**config.mk**
```make
export PLATFORM = asap7
export DESIGN_NAME = lsu_dm_master
export DESIGN_NICKNAME = d
export VERILOG_FILES = /design/src/rtl/lsu_pkg.sv /design/src/rtl/lsu_lane.sv /design/src/rtl/lsu_dm_master.sv
export SDC_FILE = /design/constraint.sdc
export NUM_CORES = 1
export LEC_CHECK = 0
export BUFFER_PORTS_ARGS = -buffer_cell BUFx2_ASAP7_75t_R
export CELL_PAD_IN_SITES_DETAIL_PLACEMENT = 1
export CELL_PAD_IN_SITES_GLOBAL_PLACEMENT = 1
export CORE_ASPECT_RATIO = 1.5
export CORE_MARGIN = 1.2
export CORE_UTILIZATION = 35
export CORNER = BC
export CTS_BUF_LIST = BUFx8_ASAP7_75t_R BUFx16f_ASAP7_75t_R
export DETAILED_ROUTE_END_ITERATION = 16
export PLACE_DENSITY_LB_ADDON = 0.1
export SYNTH_ARGS = -nofsm -noshare
export SYNTH_HDL_FRONTEND = slang
export SYNTH_SLANG_ARGS = --single-unit
```
**constraint.sdc**
```tcl
# times in ps, capacitances in fF
create_clock -name clk -period 217 [get_ports clk]
set_input_delay 10.85 -clock clk [delete_from_list [all_inputs] [get_ports clk]]
set_output_delay 10.85 -clock clk [all_outputs]
set_load 0.5 [all_outputs]
```
**src/rtl/lsu_pkg.sv**
```systemverilog
// lsu_pkg
// Shared definitions for the load/store access master: op code constants,
// FSM state encoding, access-size encoding and small op decode helpers used
// by both lsu_dm_master and lsu_lane.
package lsu_pkg;

  localparam logic [2:0] OP_LB  = 3'b000;
  localparam logic [2:0] OP_LBU = 3'b001;
  localparam logic [2:0] OP_LH  = 3'b010;
  localparam logic [2:0] OP_LHU = 3'b011;
  localparam logic [2:0] OP_LW  = 3'b100;
  localparam logic [2:0] OP_SB  = 3'b101;
  localparam logic [2:0] OP_SH  = 3'b110;
  localparam logic [2:0] OP_SW  = 3'b111;

  typedef enum logic [2:0] {
    ST_IDLE,
    ST_LOAD,
    ST_RMW,
    ST_WRITE,
    ST_RESP
  } lsuState_t;

  typedef enum logic [1:0] {
    SZ_BYTE,
    SZ_HALF,
    SZ_WORD
  } lsuSize_t;

  // Stores are exactly the three codes with the top bit set and a non-zero
  // low part; LW (100) is the only top-bit-set load.
  function automatic logic isStore(input logic [2:0] op);
    return (op == OP_SB) || (op == OP_SH) || (op == OP_SW);
  endfunction

  // Access width of an op, independent of load/store direction.
  function automatic lsuSize_t accessSize(input logic [2:0] op);
    case (op)
      OP_LB, OP_LBU, OP_SB: return SZ_BYTE;
      OP_LH, OP_LHU, OP_SH: return SZ_HALF;
      default:              return SZ_WORD;
    endcase
  endfunction

  // Only LB and LH sign-extend; every other load is zero-extended.
  function automatic logic isSignedLoad(input logic [2:0] op);
    return (op == OP_LB) || (op == OP_LH);
  endfunction

  // Halves need an even address, words a multiple of four.
  function automatic logic isMisaligned(input logic [2:0] op, input logic [1:0] offset);
    case (accessSize(op))
      SZ_HALF: return offset[0];
      SZ_WORD: return |offset;
      default: return 1'b0;
    endcase
  endfunction

endpackage

```
**src/rtl/lsu_lane.sv**
```systemverilog
// lsu_lane
// Purely combinational big-endian lane logic for the LSU.
//   size       : access width (byte / half / word)
//   signedLoad : sign-extend the selected lane instead of zero-extending
//   offset     : byte offset within the word (0 = bits [31:24])
//   rdata      : word read from memory
//   wdata      : right-aligned store data (byte in [7:0], half in [15:0])
//   loadData   : selected and extended load result
//   mergedData : rdata with the addressed lane replaced by the store data
module lsu_lane
  import lsu_pkg::*;
(
  input  lsuSize_t    size,
  input  logic        signedLoad,
  input  logic [1:0]  offset,
  input  logic [31:0] rdata,
  input  logic [15:0] wdata,
  output logic [31:0] loadData,
  output logic [31:0] mergedData
);

  logic [7:0]  byteSel;
  logic [15:0] halfSel;

  // Pick the addressed byte and half out of the read word. Offset 0 is the
  // most significant lane because the memory is big-endian.
  always_comb begin
    byteSel = rdata[31:24];
    case (offset)
      2'd0: byteSel = rdata[31:24];
      2'd1: byteSel = rdata[23:16];
      2'd2: byteSel = rdata[15:8];
      2'd3: byteSel = rdata[7:0];
      default: byteSel = rdata[31:24];
    endcase
    halfSel = offset[1] ? rdata[15:0] : rdata[31:16];
  end

  // Build the extended load value and the read-modify-write word. For word
  // accesses the merge path is never used, so it simply passes rdata through.
  always_comb begin
    loadData   = rdata;
    mergedData = rdata;
    case (size)
      SZ_BYTE: begin
        loadData = {{24{signedLoad & byteSel[7]}}, byteSel};
        case (offset)
          2'd0: mergedData = {wdata[7:0], rdata[23:0]};
          2'd1: mergedData = {rdata[31:24], wdata[7:0], rdata[15:0]};
          2'd2: mergedData = {rdata[31:16], wdata[7:0], rdata[7:0]};
          2'd3: mergedData = {rdata[31:8], wdata[7:0]};
          default: mergedData = rdata;
        endcase
      end
      SZ_HALF: begin
        loadData   = {{16{signedLoad & halfSel[15]}}, halfSel};
        mergedData = offset[1] ? {rdata[31:16], wdata[15:0]} : {wdata[15:0], rdata[15:0]};
      end
      default: begin
        loadData   = rdata;
        mergedData = rdata;
      end
    endcase
  end

endmodule

```
**src/rtl/lsu_dm_master.sv**
```systemverilog
// lsu_dm_master
// Load/store access master between the MEM stage and a word-organised data
// memory. One request at a time; sub-word stores are read-modify-write.
//   clk, rst                      : clock, synchronous active-high reset
//   req_valid/req_ready           : request handshake (ready only in IDLE)
//   req_op, req_addr, req_wdata   : op code, byte address, right-aligned data
//   resp_valid/resp_ready         : response handshake
//   resp_rdata, resp_err          : extended load data, misalignment flag
//   mem_addr, mem_wdata, mem_we   : word port to memory
//   mem_rdata                     : combinational memory read of mem_addr
module lsu_dm_master
  import lsu_pkg::*;
#(
  parameter int ADDR_W = 12
) (
  input  logic              clk,
  input  logic              rst,
  input  logic              req_valid,
  output logic              req_ready,
  input  logic [2:0]        req_op,
  input  logic [ADDR_W-1:0] req_addr,
  input  logic [31:0]       req_wdata,
  output logic              resp_valid,
  input  logic              resp_ready,
  output logic [31:0]       resp_rdata,
  output logic              resp_err,
  output logic [ADDR_W-3:0] mem_addr,
  output logic [31:0]       mem_wdata,
  output logic              mem_we,
  input  logic [31:0]       mem_rdata
);

  lsuState_t   state;
  logic [2:0]  opReg;
  logic [1:0]  offsetReg;
  logic [15:0] wdataReg;
  logic        weReg;
  lsuSize_t    opSize;
  logic        opSigned;
  logic [31:0] laneLoad;
  logic [31:0] laneMerged;

  assign opSize   = accessSize(opReg);
  assign opSigned = isSignedLoad(opReg);

  lsu_lane uLane (
    .size       (opSize),
    .signedLoad (opSigned),
    .offset     (offsetReg),
    .rdata      (mem_rdata),
    .wdata      (wdataReg),
    .loadData   (laneLoad),
    .mergedData (laneMerged)
  );

  // The write strobe is registered, but a reset arriving during the WRITE
  // cycle must still stop the memory from being written on that edge, so the
  // strobe is masked by rst directly.
  assign mem_we = weReg & ~rst;

  // Main FSM. All handshake and memory-port outputs are registers updated
  // here. Only the low half of the store data is kept because word stores
  // are launched straight from req_wdata on the accept edge.
  always_ff @(posedge clk) begin
    if (rst) begin
      state      <= ST_IDLE;
      req_ready  <= 1'b1;
      resp_valid <= 1'b0;
      resp_rdata <= '0;
      resp_err   <= 1'b0;
      weReg      <= 1'b0;
      mem_addr   <= '0;
      mem_wdata  <= '0;
      opReg      <= OP_LB;
      offsetReg  <= '0;
      wdataReg   <= '0;
    end else begin
      case (state)
        ST_IDLE: begin
          if (req_valid) begin
            opReg      <= req_op;
            offsetReg  <= req_addr[1:0];
            wdataReg   <= req_wdata[15:0];
            mem_addr   <= req_addr[ADDR_W-1:2];
            req_ready  <= 1'b0;
            resp_rdata <= '0;
            resp_err   <= 1'b0;
            if (isMisaligned(req_op, req_addr[1:0])) begin
              resp_err   <= 1'b1;
              resp_valid <= 1'b1;
              state      <= ST_RESP;
            end else if (!isStore(req_op)) begin
              state <= ST_LOAD;
            end else if (req_op == OP_SW) begin
              weReg     <= 1'b1;
              mem_wdata <= req_wdata;
              state     <= ST_WRITE;
            end else begin
              state <= ST_RMW;
            end
          end
        end
        ST_LOAD: begin
          resp_rdata <= laneLoad;
          resp_valid <= 1'b1;
          state      <= ST_RESP;
        end
        ST_RMW: begin
          mem_wdata <= laneMerged;
          weReg     <= 1'b1;
          state     <= ST_WRITE;
        end
        ST_WRITE: begin
          weReg      <= 1'b0;
          resp_valid <= 1'b1;
          state      <= ST_RESP;
        end
        ST_RESP: begin
          if (resp_ready) begin
            resp_valid <= 1'b0;
            req_ready  <= 1'b1;
            mem_addr   <= '0;
            state      <= ST_IDLE;
          end
        end
        default: begin
          resp_valid <= 1'b0;
          req_ready  <= 1'b1;
          weReg      <= 1'b0;
          mem_addr   <= '0;
          state      <= ST_IDLE;
        end
      endcase
    end
  end

endmodule

```
**asap7_excerpts/config.mk**
```make
# From asap7/config.mk (excerpt)
# The design's config.mk overrides what is set with ?=.
export DONT_USE_CELLS          = *x1p*_ASAP7* *xp*_ASAP7*
export DONT_USE_CELLS          += SDF* ICG*
export IO_PLACER_H             ?= M4
export IO_PLACER_V             ?= M5
export MIN_ROUTING_LAYER       ?= M2
export MIN_CLK_ROUTING_LAYER   ?= M4
export MAX_ROUTING_LAYER       ?= M7
```
**asap7_excerpts/tech.lef**
```lef
# From asap7/lef/asap7_tech_1x_201209.lef (excerpt)
LAYER M2
  TYPE ROUTING ;
  DIRECTION HORIZONTAL ;
  WIDTH 0.018 ;
  PITCH 0.045 0.036 ;
END M2
LAYER M3
  TYPE ROUTING ;
  DIRECTION VERTICAL ;
  PITCH 0.036 ;
  WIDTH 0.018 ;
END M3
LAYER M4
  TYPE ROUTING ;
  DIRECTION HORIZONTAL ;
  PITCH 0.048 ;
  WIDTH 0.024 ;
END M4
LAYER M5
  TYPE ROUTING ;
  DIRECTION VERTICAL ;
  PITCH 0.048 ;
  WIDTH 0.024 ;
END M5
LAYER M6
  TYPE ROUTING ;
  DIRECTION HORIZONTAL ;
  PITCH 0.064 ;
  WIDTH 0.032 ;
END M6
LAYER M7
  TYPE ROUTING ;
  DIRECTION VERTICAL ;
  PITCH 0.064 ;
  WIDTH 0.032 ;
  TYPE ROUTING ;
  DIRECTION VERTICAL ;
END M7
# From asap7/lef/asap7sc7p5t_28_R_1x_220121a.lef (excerpt)
SITE asap7sc7p5t
  CLASS CORE ;
  SIZE 0.054 BY 0.270 ;
END asap7sc7p5t
```
**asap7_excerpts/setRC.tcl**
```tcl
# From asap7/setRC.tcl (excerpt)
# kohm/um and fF/um, for estimates until the routed wires are extracted.
set_layer_rc -layer M2 -resistance 4.62311E-02 -capacitance 1.84542E-01
set_layer_rc -layer M3 -resistance 3.63251E-02 -capacitance 1.53955E-01
set_layer_rc -layer M4 -resistance 2.03083E-02 -capacitance 1.89434E-01
set_layer_rc -layer M5 -resistance 1.93005E-02 -capacitance 1.71593E-01
set_layer_rc -layer M6 -resistance 1.18619E-02 -capacitance 1.76146E-01
set_layer_rc -layer M7 -resistance 1.25311E-02 -capacitance 1.47030E-01
set_wire_rc -signal -resistance 3.23151E-02 -capacitance 1.73323E-01
set_wire_rc -clock -resistance 5.13971E-02 -capacitance 1.44549E-01
```
**asap7_excerpts/cells.lib**
```liberty
/* An excerpt, not the whole library; the values are those that the flow read. It holds, for a
   selection of cell families, the type with the most total area after synthesis of the first run.
   It also covers part of the worst setup path after synthesis of the first run. Some of that path's
   arcs have their delay table, with only the index points near the path's slews and loads. Of an
   arc's conditions, only those that set its delay on the path are kept. All files have the units
   and conditions of the first. Everything else is left out. */
/* asap7/lib/NLDM/asap7sc7p5t_AO_RVT_FF_nldm_211120.lib.gz */
library (asap7sc7p5t_AO_RVT_FF_nldm_211120) {
  delay_model : table_lookup;
  capacitive_load_unit (1,ff);
  leakage_power_unit : "1pW";
  time_unit : "1ps";
  voltage_unit : "1V";
  nom_temperature : 0;
  nom_voltage : 0.77;
  operating_conditions (PVT_0P77V_0C) {
    process : 1;
    temperature : 0;
    voltage : 0.77;
  }
  lu_table_template (delay_template_7x7_x1) {
    variable_1 : input_net_transition;
    variable_2 : total_output_net_capacitance;
  }
  cell (AO32x1_ASAP7_75t_R) {
    area : 0.11664;
    leakage_power () {
      value : 81.0493;
    }
    pin (Y) {
      direction : output;
      function : "(A1 * A2 * A3) + (B1 * B2)";
      timing () {
        related_pin : "A3";
        timing_sense : positive_unate;
        timing_type : combinational;
        when : "(A1 * A2 * B1 * !B2)";
        cell_fall (delay_template_7x7_x1) {
          index_1 ("5, 10");
          index_2 ("0.72, 1.44");
          values ( \
            "21.8081, 24.2785", \
            "22.9858, 25.4616" \
          );
        }
      }
    }
    pin (A1) {
      direction : input;
      capacitance : 0.555933;
    }
    pin (A2) {
      direction : input;
      capacitance : 0.469737;
    }
    pin (A3) {
      direction : input;
      capacitance : 0.517448;
    }
    pin (B1) {
      direction : input;
      capacitance : 0.485909;
    }
    pin (B2) {
      direction : input;
      capacitance : 0.443089;
    }
  }
}
/* asap7/lib/NLDM/asap7sc7p5t_INVBUF_RVT_FF_nldm_220122.lib.gz */
library (asap7sc7p5t_INVBUF_RVT_FF_nldm_211120) {
  lu_table_template (delay_template_7x7_x1) {
    variable_1 : input_net_transition;
    variable_2 : total_output_net_capacitance;
  }
  cell (BUFx4f_ASAP7_75t_R) {
    area : 0.11664;
    pin (Y) {
      direction : output;
      function : "A";
      timing () {
        related_pin : "A";
        timing_sense : positive_unate;
        timing_type : combinational;
        cell_fall (delay_template_7x7_x1) {
          index_1 ("20, 40, 80");
          index_2 ("2.88, 5.76, 11.52, 23.04");
          values ( \
            "17.5658, 19.7144, 23.497, 30.4303", \
            "22.1217, 24.4244, 28.3201, 35.3996", \
            "28.497, 30.9928, 35.071, 42.2038" \
          );
        }
      }
    }
    pin (A) {
      direction : input;
      capacitance : 1.08995;
    }
  }
  cell (INVx1_ASAP7_75t_R) {
    area : 0.04374;
    leakage_power () {
      value : 32.6162;
    }
    pin (Y) {
      direction : output;
      function : "!A";
    }
    pin (A) {
      direction : input;
      capacitance : 0.683716;
    }
  }
}
/* asap7/lib/NLDM/asap7sc7p5t_OA_RVT_FF_nldm_211120.lib.gz */
library (asap7sc7p5t_OA_RVT_FF_nldm_211120) {
  lu_table_template (delay_template_7x7_x1) {
    variable_1 : input_net_transition;
    variable_2 : total_output_net_capacitance;
  }
  cell (OA211x2_ASAP7_75t_R) {
    area : 0.11664;
    leakage_power () {
      value : 109.87;
    }
    pin (Y) {
      direction : output;
      function : "(A1 * B * C) + (A2 * B * C)";
      timing () {
        related_pin : "A2";
        timing_sense : positive_unate;
        timing_type : combinational;
        cell_fall (delay_template_7x7_x1) {
          index_1 ("5, 10, 20, 40");
          index_2 ("1.44, 2.88");
          values ( \
            "22.2619, 25.0591", \
            "23.5575, 26.3436", \
            "26.6167, 29.4031", \
            "32.2548, 35.0184" \
          );
        }
      }
    }
    pin (A1) {
      direction : input;
      capacitance : 0.541166;
    }
    pin (A2) {
      direction : input;
      capacitance : 0.570419;
    }
    pin (B) {
      direction : input;
      capacitance : 0.437017;
    }
    pin (C) {
      direction : input;
      capacitance : 0.447261;
    }
  }
}
/* asap7/lib/NLDM/asap7sc7p5t_SIMPLE_RVT_FF_nldm_211120.lib.gz */
library (asap7sc7p5t_SIMPLE_RVT_FF_nldm_250407) {
  lu_table_template (delay_template_7x7) {
    variable_1 : input_net_transition;
    variable_2 : total_output_net_capacitance;
  }
  cell (NAND2x1_ASAP7_75t_R) {
    area : 0.08748;
    pin (Y) {
      direction : output;
      function : "(!A) + (!B)";
      timing () {
        related_pin : "A";
        timing_sense : negative_unate;
        timing_type : combinational;
        cell_rise (delay_template_7x7) {
          index_1 ("5, 10, 20, 40");
          index_2 ("0.72, 1.44, 2.88");
          values ( \
            "7.75494, 9.7572, 13.6493", \
            "9.39398, 11.4082, 15.3268", \
            "12.2943, 14.6909, 18.764", \
            "16.4925, 19.5726, 24.8797" \
          );
        }
      }
    }
    pin (A) {
      direction : input;
      capacitance : 1.07898;
    }
    pin (B) {
      direction : input;
      capacitance : 1.08055;
    }
  }
}
/* asap7/lib/NLDM/asap7sc7p5t_SEQ_RVT_FF_nldm_220123.lib */
library (asap7sc7p5t_SEQ_RVT_FF_nldm_220123) {
  lu_table_template (delay_template_7x7) {
    variable_1 : input_net_transition;
    variable_2 : total_output_net_capacitance;
  }
  cell (DFFHQNx1_ASAP7_75t_R) {
    area : 0.2916;
    leakage_power () {
      value : 150.698;
    }
    pin (QN) {
      direction : output;
      function : "IQN";
      timing () {
        related_pin : "CLK";
        timing_sense : non_unate;
        timing_type : rising_edge;
        cell_fall (delay_template_7x7) {
          index_1 ("5, 10");
          index_2 ("2.88, 5.76, 11.52");
          values ( \
            "41.5655, 50.4255, 65.2031", \
            "43.095, 51.954, 66.7169" \
          );
        }
      }
    }
    pin (CLK) {
      direction : input;
      capacitance : 0.52201;
    }
    pin (D) {
      direction : input;
      capacitance : 0.62135;
    }
    ff (IQN,IQNN) {
      clocked_on : "CLK";
      next_state : "!D";
    }
  }
}
```
Word-level counts from Yosys, hierarchy flattened

Cells that the tools add are included.

Bits in registers: 102
Output and inout bits: 78
Word-level logic and storage cells: 114

Equal/unequal tests: 27
Mux-type cells: 44
Bitwise operators: 7
Reductions and logical operators: 25

Operators by type and width:

| cell                 | count |
|---|---|
| $pmux W32 S2         | 4 |
| $mux W32             | 6 |
| $pmux W32 S4         | 1 |
| $pmux W8 S4          | 1 |
| $pmux W10 S3         | 1 |
| $mux W10             | 2 |
| $eq A3 B2 Y1 const B | 6 |
| $eq A3 B3 Y1 const B | 6 |
| $mux W16             | 1 |
| $reduce_or A3 Y1     | 5 |
| $mux W1              | 14 |
| $ne A2 B2 Y1 const B | 6 |
| $pmux W3 S4          | 1 |
| $reduce_and A5 Y1    | 2 |
| $eq A3 B1 Y1 const B | 3 |
| $logic_not A3 Y1     | 3 |
| $mux W3              | 3 |
| $mux W2              | 4 |
| $pmux W2 S2          | 2 |
| $eq A2 B1 Y1 const B | 3 |
| $eq A2 B2 Y1 const B | 3 |
| $pmux W1 S3          | 2 |
| $reduce_and A2 Y1    | 3 |
| $reduce_or A2 Y1     | 3 |
| other kinds (9)      | 18 |

Longest topological paths before layout

Gate-level depths: netlist of the first run.

Depth after elaboration: 14
Gate-level depth with buffers: 8

Cells and area by module

A second synthesis of the first run with hierarchy kept.

Cells, all modules: 747
Area, all modules: 93.574 um^2

By module, submodules not included:

| module        | times used | cells each | area each (um^2) |
|---|---|---|---|
| lsu_dm_master | 1          | 564        | 73.323 |
| lsu_lane      | 1          | 183        | 20.252 |

Worst setup path after synthesis of the first run

No wires, ideal clock.

Path kind: reg2reg
Start point: reg offsetReg[1]
End point: reg resp_rdata[10]
Library setup time: 10.1 ps
Arrival: 176.4 ps
Data required time: 206.9 ps
Path slack: 30.5 ps
Cell stages (with the launch flop): 8
Clock period less this slack: 186.5 ps
Path through: DFFHQNx1 BUFx4f NAND2x1 OAI21x1 OA211x2 BUFx6f AO32x1 OA211x2

Longest elaborated chain between the ends: 5
Elaborated cells on any way between the ends: 9

RTL lines:

| item                                 | line                 | RTL |
|---|---|---|
| start, declared                      | lsu_dm_master.sv:35  | `logic [1:0] offsetReg;` |
| start signal, assigned               | lsu_dm_master.sv:82  | `offsetReg <= req_addr[1:0];` |
| $eq A2 B2 Y1 (tied with other cells) | lsu_lane.sv:29       | `case (offset)` |
| $pmux W8 S4                          | lsu_lane.sv:29       |  |
| $and A1 B1 Y1                        | lsu_lane.sv:46       | `loadData = {{24{signedLoad & byteSel[7]}}, byteSel};` |
| $pmux W32 S2 (*)                     | lsu_lane.sv:44       | `case (size)` |
| $pmux W32 S2 (*)                     | lsu_dm_master.sv:78  | `case (state)` |
| end signal, assigned                 | lsu_dm_master.sv:104 | `resp_rdata <= laneLoad;` |
| end, declared                        | lsu_dm_master.sv:25  | `output logic [31:0] resp_rdata,` |

Mark *: on every way between the ends. The rest lies on a longest branch, timed or not.
A chain may end at the register's enable or synchronous reset.

Worst setup path in the final report of the first run

Start point: reg offsetReg[1]
End point: reg resp_rdata[9]

Same word-level chain as after synthesis.

Use of the excerpt's cells after synthesis of the first run

Instances and area:

| library cell                  | count | area (um^2) |
|---|---|---|
| DFFHQNx1                      | 102   | 29.743 |
| OA211x2                       | 64    | 7.465 |
| AO32x1                        | 57    | 6.648 |
| INVx1                         | 118   | 5.161 |
| NAND2x1                       | 57    | 4.986 |
| BUFx4f                        | 3     | 0.350 |
| types not in the excerpt (30) | 423   | 43.478 |
| total                         | 824   | 97.832 |

Cell delays on the worst setup path before layout of the first run

No wires, ideal clock.

Path kind: reg2reg
Launch clock arrival: 0.0 ps

Arcs:

| library cell | timing arc | transitions | slew at the input (ps) | fanout | output load (fF) | arc delay (ps) |
|---|---|---|---|---|---|---|
| DFFHQNx1     | CLK->QN    | rise->fall  | 0.0                    | 5      | 4.62             | 45.4 |
| BUFx4f       | A->Y       | fall->fall  | 32.9                   | 10     | 7.97             | 24.2 |
| NAND2x1      | A->Y       | fall->rise  | 14.0                   | 2      | 2.01             | 14.3 |
| OAI21x1      | B->Y       | rise->fall  | 18.3                   | 2      | 1.09             | 10.4 |
| OA211x2      | A2->Y      | fall->fall  | 12.4                   | 1      | 1.33             | 24.1 |
| BUFx6f       | A->Y       | fall->fall  | 11.0                   | 9      | 4.65             | 14.7 |
| AO32x1       | A3->Y      | fall->fall  | 7.4                    | 1      | 0.57             | 21.9 |
| OA211x2      | A2->Y      | fall->fall  | 8.0                    | 1      | 0.62             | 21.5 |

Arrival: 176.4 ps
Data required time: 206.9 ps
Path slack: 30.5 ps

==> results.json, run 1 <==
{
  "period_needed_ps": 206,
  "slew-limit-headroom_pct": 67.9,
  "drtPass1Iterations": 4,
  "drt_iter0_markers": 220,
  "min_from": "req_addr[10]",
  "whs_ps": 2.03,
  "cap_viol_max_count": 0,
  "ys_seq_area_share_pct": 30.4,
  "drv_slew": 0,
  "final_common_cell": "BUFx2",
  "clockBufferDepth": 2,
  "setup_violations": 0,
  "drc": 0,
  "dr_wl_m4_um": 199,
  "holdPathEnd": "mem_addr[8]",
  "cts_sinks": 102,
  "drive_gt1_share_pct": 46.5,
  "die-width_um": 16.1,
  "clockRootBuffer": "BUFx8",
  "fill_cells": 1908,
  "dieArea_um2": 367,
  "final_area_um2": 120,
  "via_per_inst": 7.14,
  "grt_overflow": 0,
  "htreeDepth": 3,
  "syn_to_final_growth_pct": 22.3,
  "cp.required_ps": 259,
  "cts_setup_buffers": 0,
  "cp-end-kind": "flip-flop",
  "power.density_nw_per_um2": 20000,
  "core_area_um2": 276,
  "tightest_slew_ps": 103,
  "gp_congestion": 0.583,
  "r2r-start": "offsetReg[1]",
  "wire_per_inst_um": 2.55,
  "clk_latency_ps": 43,
  "initial_core_util_pct": 35.5,
  "ir_worst_vdd_uv": 4640,
  "reg2reg_depth": 6,
  "wl_m2_um": 1140,
  "grt_usage_pct": 9.91,
  "most-common-layout-cells": "BUFx2, INVx1, DFFHQNx1, OA211x2, AO21x1",
  "path_class": "flip-flop to flip-flop",
  "ios": 161,
  "tns_ps": 0,
  "cp.arrival_ps": 248,
  "power.leakage_nw": 73.6,
  "hp-class": "input pin to flip-flop",
  "clkSlewWorstSetupHoldPaths_ps": 15,
  "ant_nets": 0,
  "r2r_end": "resp_rdata[9]",
  "via_count": 8527,
  "portBuffers": 160,
  "ys_types": 36,
  "synth.cell_area_um2": 97.8,
  "clock_skew_ps": 2.62,
  "synthesis.nets": 907,
  "hold_viol": 0,
  "fmax_mhz": 4840,
  "syn_avg_cell_area_um2": 0.119,
  "place_area_um2": 111,
  "std_cell_rows": 75,
  "p_total_mw": 2.39,
  "numCtsBuffers": 9,
  "yosys_warnings": 1,
  "rsz0062_at_grt": "no",
  "dr_wl_m3_um": 1600,
  "ys_ff_latch": 102,
  "grt_start_max_net_pins": 43,
  "cts_tree": "built",
  "syn_inst": 824,
  "whs_path_depth": 5,
  "r2r_setup_slack_ps": 11,
  "grt_pass1_vias": 8254,
  "diodes": 0,
  "cp_max_fo": 35,
  "routed_wl_um": 3050,
  "nNetsFinal": 1124,
  "worstSetupStartpointType": "flip-flop",
  "status": "complete, no violations",
  "finalCritPeriodShare_pct": 95.1,
  "grt_pass1_wl_um": 4610,
  "dieHeight_um": 22.9,
  "hpwl_um": 2330
}
-- cell usage after synthesis --
cell type | number | area share [%]
XNOR2x1 | 1 | 0.18
AO22x1 | 8 | 1.1
NAND2x2 | 2 | 0.30
AOI211x1 | 9 | 1.6
AO221x1 | 31 | 4.6
AOI21x1 | 31 | 3.7
AND2x2 | 54 | 4.8
BUFx2 | 55 | 4.1
AO21x1 | 60 | 5.4
OR3x1 | 4 | 0.36
AO21x2 | 1 | 0.10
AND2x4 | 1 | 0.15
NAND2x1 | 57 | 5.1
MAJx2 | 1 | 0.13
OR2x2 | 22 | 2.0
AO211x2 | 5 | 1.2
AOI221x1 | 1 | 0.21
AO222x2 | 2 | 0.36
XNOR2x2 | 1 | 0.16
OR5x1 | 1 | 0.12
INVx2 | 2 | 0.12
BUFx4f | 3 | 0.36
BUFx6f | 5 | 0.75
OR4x1 | 12 | 1.3
AND4x1 | 14 | 1.5
OA211x2 | 64 | 7.6
OAI22x1 | 10 | 1.5
INVx1 | 118 | 5.3
AND3x1 | 9 | 0.80
DFFHQNx1 | 102 | 30
NOR2x1 | 25 | 2.2
OA21x2 | 30 | 3.1
OAI21x1 | 10 | 1.2
BUFx3 | 15 | 1.3
NOR2x2 | 1 | 0.15
AO32x1 | 57 | 6.8
-- logic make-up after synthesis --
group | share of synthesized area, %
AO/OA/AOI/OAI | 38.5
XOR/XNOR | 0.343
adder cells (fa/ha/maj) | 0.134
buffers and inverters | 11.9
flip-flops | 30.4
AND/OR/NAND/NOR | 18.7
-- metal layers --
metal	vias to the layer above	GRT usage (%)	part of all wire, %
M4	98	2.86	6.5
M2	4674	20.2	37
M1	3375	-	-
M6	0	0	0
M3	380	21.9	53
M5	0	2.82	3.6
M7	-	0	0
-- repair_timing --
action	in CTS	in global routing
endpoints found under the hold margin	70	2
hold buffers	81	2
gates resized for setup	0	0
-- through the flow --
stage / setup WS, ps / std cells / utilization, %
2_1_floorplan: 30.5 / 824 / -
3_3_place_gp: 11.4 / 1097 / 40.4
3_5_place_dp: 10.1 / 1097 / 40.4
4_1_cts: 13.8 / 1192 / 43.4
5_1_grt: 3.88 / 1194 / 43.4
6_report: 10.5 / 1194 / 43.4
-- final cells by class --
cell class                 count  area [um2]  area share (%)
multi-input combinational    524        56.4            47.1
sequential                   102        29.8            24.9
timing repair buffer         284        21.6            18.0
inverter                     120        5.28            4.41
tap                          150        4.37            3.65
clock buffer                  11        2.07            1.73
clock inverter                 3       0.204           0.171
-- how the worst max path moves through the flow --
stage	from	slack [ps]	endpoint	cells past startpoint
after floorplan	offsetReg[1]	31	resp_rdata[10]	7
after detailed placement	offsetReg[1]	10	resp_rdata[10]	6
after global routing	state[2]	4	mem_addr[1]	5
after CTS	state[2]	14	mem_addr[2]	5
final	offsetReg[1]	11	resp_rdata[9]	6
after global placement	offsetReg[1]	11	resp_rdata[11]	6
-- critical path, stage by stage (launching register included) --
cell,delay (ps)
DFFHQNx2,49
BUFx6f,22
BUFx6f,23
OAI21x1,30
AO32x1,31
AO22x1,19
OA211x2,22
-- where the power goes --
part	total, mW	internal (mW)	leakage (nW)	switching (mW)
Clock	0.509	0.256	1.98	0.253
Combinational	1.02	0.478	54.9	0.541
Sequential	0.864	0.815	16.7	0.0497
-- sequential cells by signal (all words and copies together), names as in the netlist --
| register | flops |
|---|---|
| opReg | 3 |
| mem_addr | 10 |
| weReg | 1 |
| req_ready | 1 |
| wdataReg | 16 |
| resp_valid | 1 |
| state | 3 |
| offsetReg | 2 |
| resp_rdata | 32 |
| mem_wdata | 32 |
| resp_err | 1 |
No activity file was read; power rests on OpenSTA's default activity.
==> inputs of run 2 (changes only) <==
Settings changed: CORE_ASPECT_RATIO 1.5 to default, PLACE_DENSITY from default to 0.67, PLACE_DENSITY_LB_ADDON 0.1 to default.
==> results.json, run 2 (synthesized netlist as in run 1, its figures left out) <==
{
  "status": "complete, no violations",
  "ios": 161,
  "portBuffers": 160,
  "cp-end-kind": "flip-flop",
  "cts_tree": "built",
  "cp_max_fo": 25,
  "numCtsBuffers": 9,
  "period_needed_ps": 207,
  "hpwl_um": 2210,
  "ir_worst_vdd_uv": 6580,
  "cts_sinks": 102,
  "grt_usage_pct": 9.64,
  "most-common-layout-cells": "BUFx2, INVx1, DFFHQNx1, OA211x2, AO21x1",
  "tns_ps": 0,
  "fmax_mhz": 4840,
  "hold_viol": 0,
  "ff_latch_area_um2": 29.8,
  "slew-limit-headroom_pct": 70.9,
  "via_per_inst": 7.58,
  "clockBufferDepth": 2,
  "htreeDepth": 3,
  "setup_violations": 0,
  "finalCritPeriodShare_pct": 95.2,
  "fill_cells": 1891,
  "core_area_um2": 274,
  "routed_wl_um": 2980,
  "clkSlewWorstSetupHoldPaths_ps": 18,
  "hp-class": "input pin to flip-flop",
  "dieHeight_um": 19.1,
  "cpPeakStageDelay_ps": 62,
  "final_area_um2": 120,
  "gp_congestion": 0.564,
  "path_cells": "NAND2x2 -> OR2x2 -> BUFx6f -> AO221x1 -> AO32x1 -> BUFx2",
  "drt_iter0_markers": 341,
  "syn_to_final_growth_pct": 22.2,
  "path_class": "flip-flop to flip-flop",
  "grt_overflow": 0,
  "die-width_um": 19.1,
  "std_cell_rows": 61,
  "drive_gt1_share_pct": 46.2,
  "drtPass1Iterations": 4,
  "diodes": 0,
  "reg_top3": "mem_wdata (32), resp_rdata (32), wdataReg (16)",
  "clockRootBuffer": "BUFx8",
  "nNetsFinal": 1119,
  "clk_latency_ps": 44,
  "power.density_nw_per_um2": 20500,
  "initial_core_util_pct": 35.7,
  "grt_pass1_vias": 8088,
  "rsz0062_at_grt": "no",
  "grt_start_max_net_pins": 35,
  "worstSetupStartpointType": "flip-flop",
  "ant_nets": 0,
  "dieArea_um2": 365,
  "via_count": 8813,
  "grt_pass1_wl_um": 4480,
  "wire_per_inst_um": 2.56,
  "slowest_stage": "DFFHQNx1",
  "place_area_um2": 111,
  "final_common_cell": "BUFx2",
  "cp.required_ps": 261,
  "cts_setup_buffers": 0,
  "power.leakage_nw": 74.4,
  "drc": 0,
  "tightest_slew_ps": 93.0,
  "clock_skew_ps": 3.61,
  "multi_input_area_um2": 56.4,
  "cap_viol_max_count": 0,
  "cp.arrival_ps": 251,
  "drv_slew": 0,
  "stdcell_count": 1163,
  "place_inst": 1068
}
[run 2: cell type report]
| type | instances | area share [%] |
|---|---|---|
| clock buffer | 11 | 1.85 |
| sequential | 102 | 24.9 |
| inverter | 120 | 4.43 |
| multi-input combinational | 524 | 47.2 |
| timing repair buffer | 279 | 17.9 |
| tap | 122 | 2.98 |
| clock inverter | 5 | 0.695 |
[run 2: worst max-delay path: cells and delay by family (launching register included)]
kind,cells,cell delay [ps]
buf+inv,2,35
compound gates,2,49
simple gates,2,47
flops,1,62
[run 2: where the power goes]
group	leakage (nW)	switching (mW)	total, mW	internal, mW
logic	55.3	0.542	1.02	0.481
registers	16.7	0.0453	0.859	0.814
clock network	2.32	0.278	0.563	0.285
total	74.4	0.865	2.44	1.58
[run 2: stage by stage]
step | setup slack (ps) | hold slack, ps | power, mW | util, %
floorplan | 30.5 | 21.9 | 1.70 | -
global placement | 17.8 | 34.4 | 1.87 | 40.4
detailed placement | 15.5 | 34.7 | 1.87 | 40.4
CTS | 13.7 | 0.00297 | 2.45 | 43.5
global route | 6.55 | 0.0674 | 2.52 | 43.6
finish | 10.3 | 1.22 | 2.44 | 43.6
[run 2: what timing repair did]
| item | 4_1_cts | 5_1_grt |
|---|---|---|
| gates resized for setup | 0 | 0 |
| endpoints found under the hold margin | 64 | 4 |
| hold buffers | 76 | 3 |
| setup endpoints to repair | 0 | 0 |
[run 2: routing by layer]
layer | vias to the layer above | wire length [um] | global-route usage [%]
M1 | 3367 | - | -
M2 | 4821 | 1260 | 23.3
M3 | 512 | 1370 | 18.6
M4 | 113 | 240 | 2.66
M5 | 0 | 105 | 2.51
M6 | 0 | 0 | 0
M7 | - | 0 | 0
[run 2: worst paths after layout]
check	from	end	slack [ps]	cells past startpoint
max	state[2]	mem_wdata[17]	10	6
min reg2reg	resp_valid	resp_valid	41	1
max reg2reg	state[2]	mem_wdata[17]	10	6
min	mem_rdata[18]	mem_wdata[18]	1	3
==> inputs of run 3 (changes only) <==
Settings changed: HOLD_SLACK_MARGIN from default to 3.0.
==> results.json, run 3 (synthesized netlist as in run 1, its figures left out) <==
{
  "clockRootBuffer": "BUFx8",
  "fin_util_pct": 44.3,
  "sw_frac_of_total_pct": 35.4,
  "drive_gt1_share_pct": 47.5,
  "grt_overflow": 0,
  "cts_tree": "built",
  "grt_pass1_vias": 8262,
  "hp-class": "input pin to flip-flop",
  "via_count": 8904,
  "cp.arrival_ps": 252,
  "initial_core_util_pct": 35.7,
  "internal_power_mw": 1.59,
  "grt_usage_pct": 9.79,
  "ant_nets": 0,
  "syn_to_final_growth_pct": 24.0,
  "ios": 161,
  "std_cell_rows": 61,
  "setup_violations": 0,
  "power_frac_comb_pct": 42.1,
  "power.density_nw_per_um2": 20300,
  "path_class": "flip-flop to flip-flop",
  "rsz0062_at_grt": "no",
  "portBuffers": 160,
  "clock_skew_ps": 3.73,
  "hold_viol": 0,
  "tightest_slew_ps": 93.0,
  "dieHeight_um": 19.1,
  "drtPass1Iterations": 4,
  "worstSetupStartpointType": "flip-flop",
  "reg_top3": "mem_wdata (32), resp_rdata (32), wdataReg (16)",
  "power.leakage_nw": 75.5,
  "grt_start_max_net_pins": 35,
  "dr_wl_m3_um": 1390,
  "core_area_um2": 274,
  "cp.required_ps": 259,
  "cts_sinks": 102,
  "most-common-layout-cells": "BUFx2, INVx1, DFFHQNx1, OA211x2, AO21x1",
  "drt_iter0_markers": 327,
  "final_common_cell": "BUFx2",
  "diodes": 0,
  "status": "complete, no violations",
  "wl_m2_um": 1250,
  "grt_pass1_wl_um": 4550,
  "dieArea_um2": 365,
  "hpwl_um": 2210,
  "cp_max_fo": 25,
  "dr_wl_m4_um": 251,
  "drc": 0,
  "cp-end-kind": "flip-flop",
  "via_per_inst": 7.50,
  "fmax_mhz": 4770,
  "nNetsFinal": 1143,
  "tns_ps": 0,
  "htreeDepth": 3,
  "die-width_um": 19.1,
  "slew-limit-headroom_pct": 70.9,
  "routed_wl_um": 3010,
  "wire_per_inst_um": 2.54,
  "numCtsBuffers": 9,
  "clockBufferDepth": 2,
  "p_seq_share_pct": 34.9,
  "pwr-share-clk_pct": 23.0,
  "drv_slew": 0,
  "clkSlewWorstSetupHoldPaths_ps": 15,
  "switching_power_mw": 0.870,
  "gp_congestion": 0.564,
  "ir_worst_vdd_uv": 6600,
  "clk_latency_ps": 44,
  "period_needed_ps": 210,
  "finalCritPeriodShare_pct": 96.6,
  "cap_viol_max_count": 0
}
[run 3: what timing repair did]
action                                  CTS  global route
hold buffers                            102             1
gates resized for setup                   0             1
endpoints found under the setup margin    0             2
endpoints found under the hold margin    80             1
setup buffers                             0             0
[run 3: final timing paths]
kind / start / endpoint / slack [ps] / cells past startpoint
hold / removal: mem_rdata[28] / resp_rdata[28] / 6 / 4
setup reg to reg: opReg[0] / resp_rdata[1] / 7 / 7
setup / recovery: opReg[0] / resp_rdata[1] / 7 / 7
hold reg to reg: resp_valid / resp_valid / 41 / 1
[run 3: area by class of cell]
type                    count  area [um2]
clock buffers              11        2.22
clock inverters             5       0.831
fillers                  1899         153
inverters                 120        5.31
multi-input cells         524        56.4
flip-flops and latches    102        29.8
well taps                 122        3.56
repair buffers            303        23.2
[run 3: worst max-delay path, stage by stage (launching register included)]
cell,delay [ps]
DFFHQNx1,44
BUFx6f,24
XNOR2x1,26
AND2x4,24
AO21x2,27
AO221x1,23
BUFx2,13
AO32x1,21
[run 3: metal layers]
layer | GRT usage [%] | share of wire, % | vias up
M6 | 0 | 0 | 0
M1 | - | - | 3415
M2 | 23.4 | 42 | 4834
M5 | 2.51 | 3.9 | 0
M7 | 0 | 0 | -
M3 | 19.2 | 46 | 549
M4 | 2.58 | 8.3 | 106
[run 3: power by group through the flow]
stage | Sequential, mW | Combinational, mW | Clock [mW]
after floorplan | 0.872 | 0.827 | 0
after CTS | 0.860 | 1.03 | 0.573
after global placement | 0.884 | 0.984 | 0
final | 0.859 | 1.03 | 0.565
after global routing | 0.862 | 1.08 | 0.588
after detailed placement | 0.885 | 0.986 | 0
[run 3: metrics by stage]
stage	worst slack (ps)	hold WS (ps)	total power [mW]	cells	area, um2
after floorplan	30.5	21.9	1.70	824	97.8
after global routing	3.37	3.72	2.53	1187	121
after global placement	17.8	34.4	1.87	1068	111
after detailed placement	15.5	34.7	1.87	1068	111
after CTS	10.2	3.07	2.46	1186	121
final	7.44	5.58	2.46	1187	121
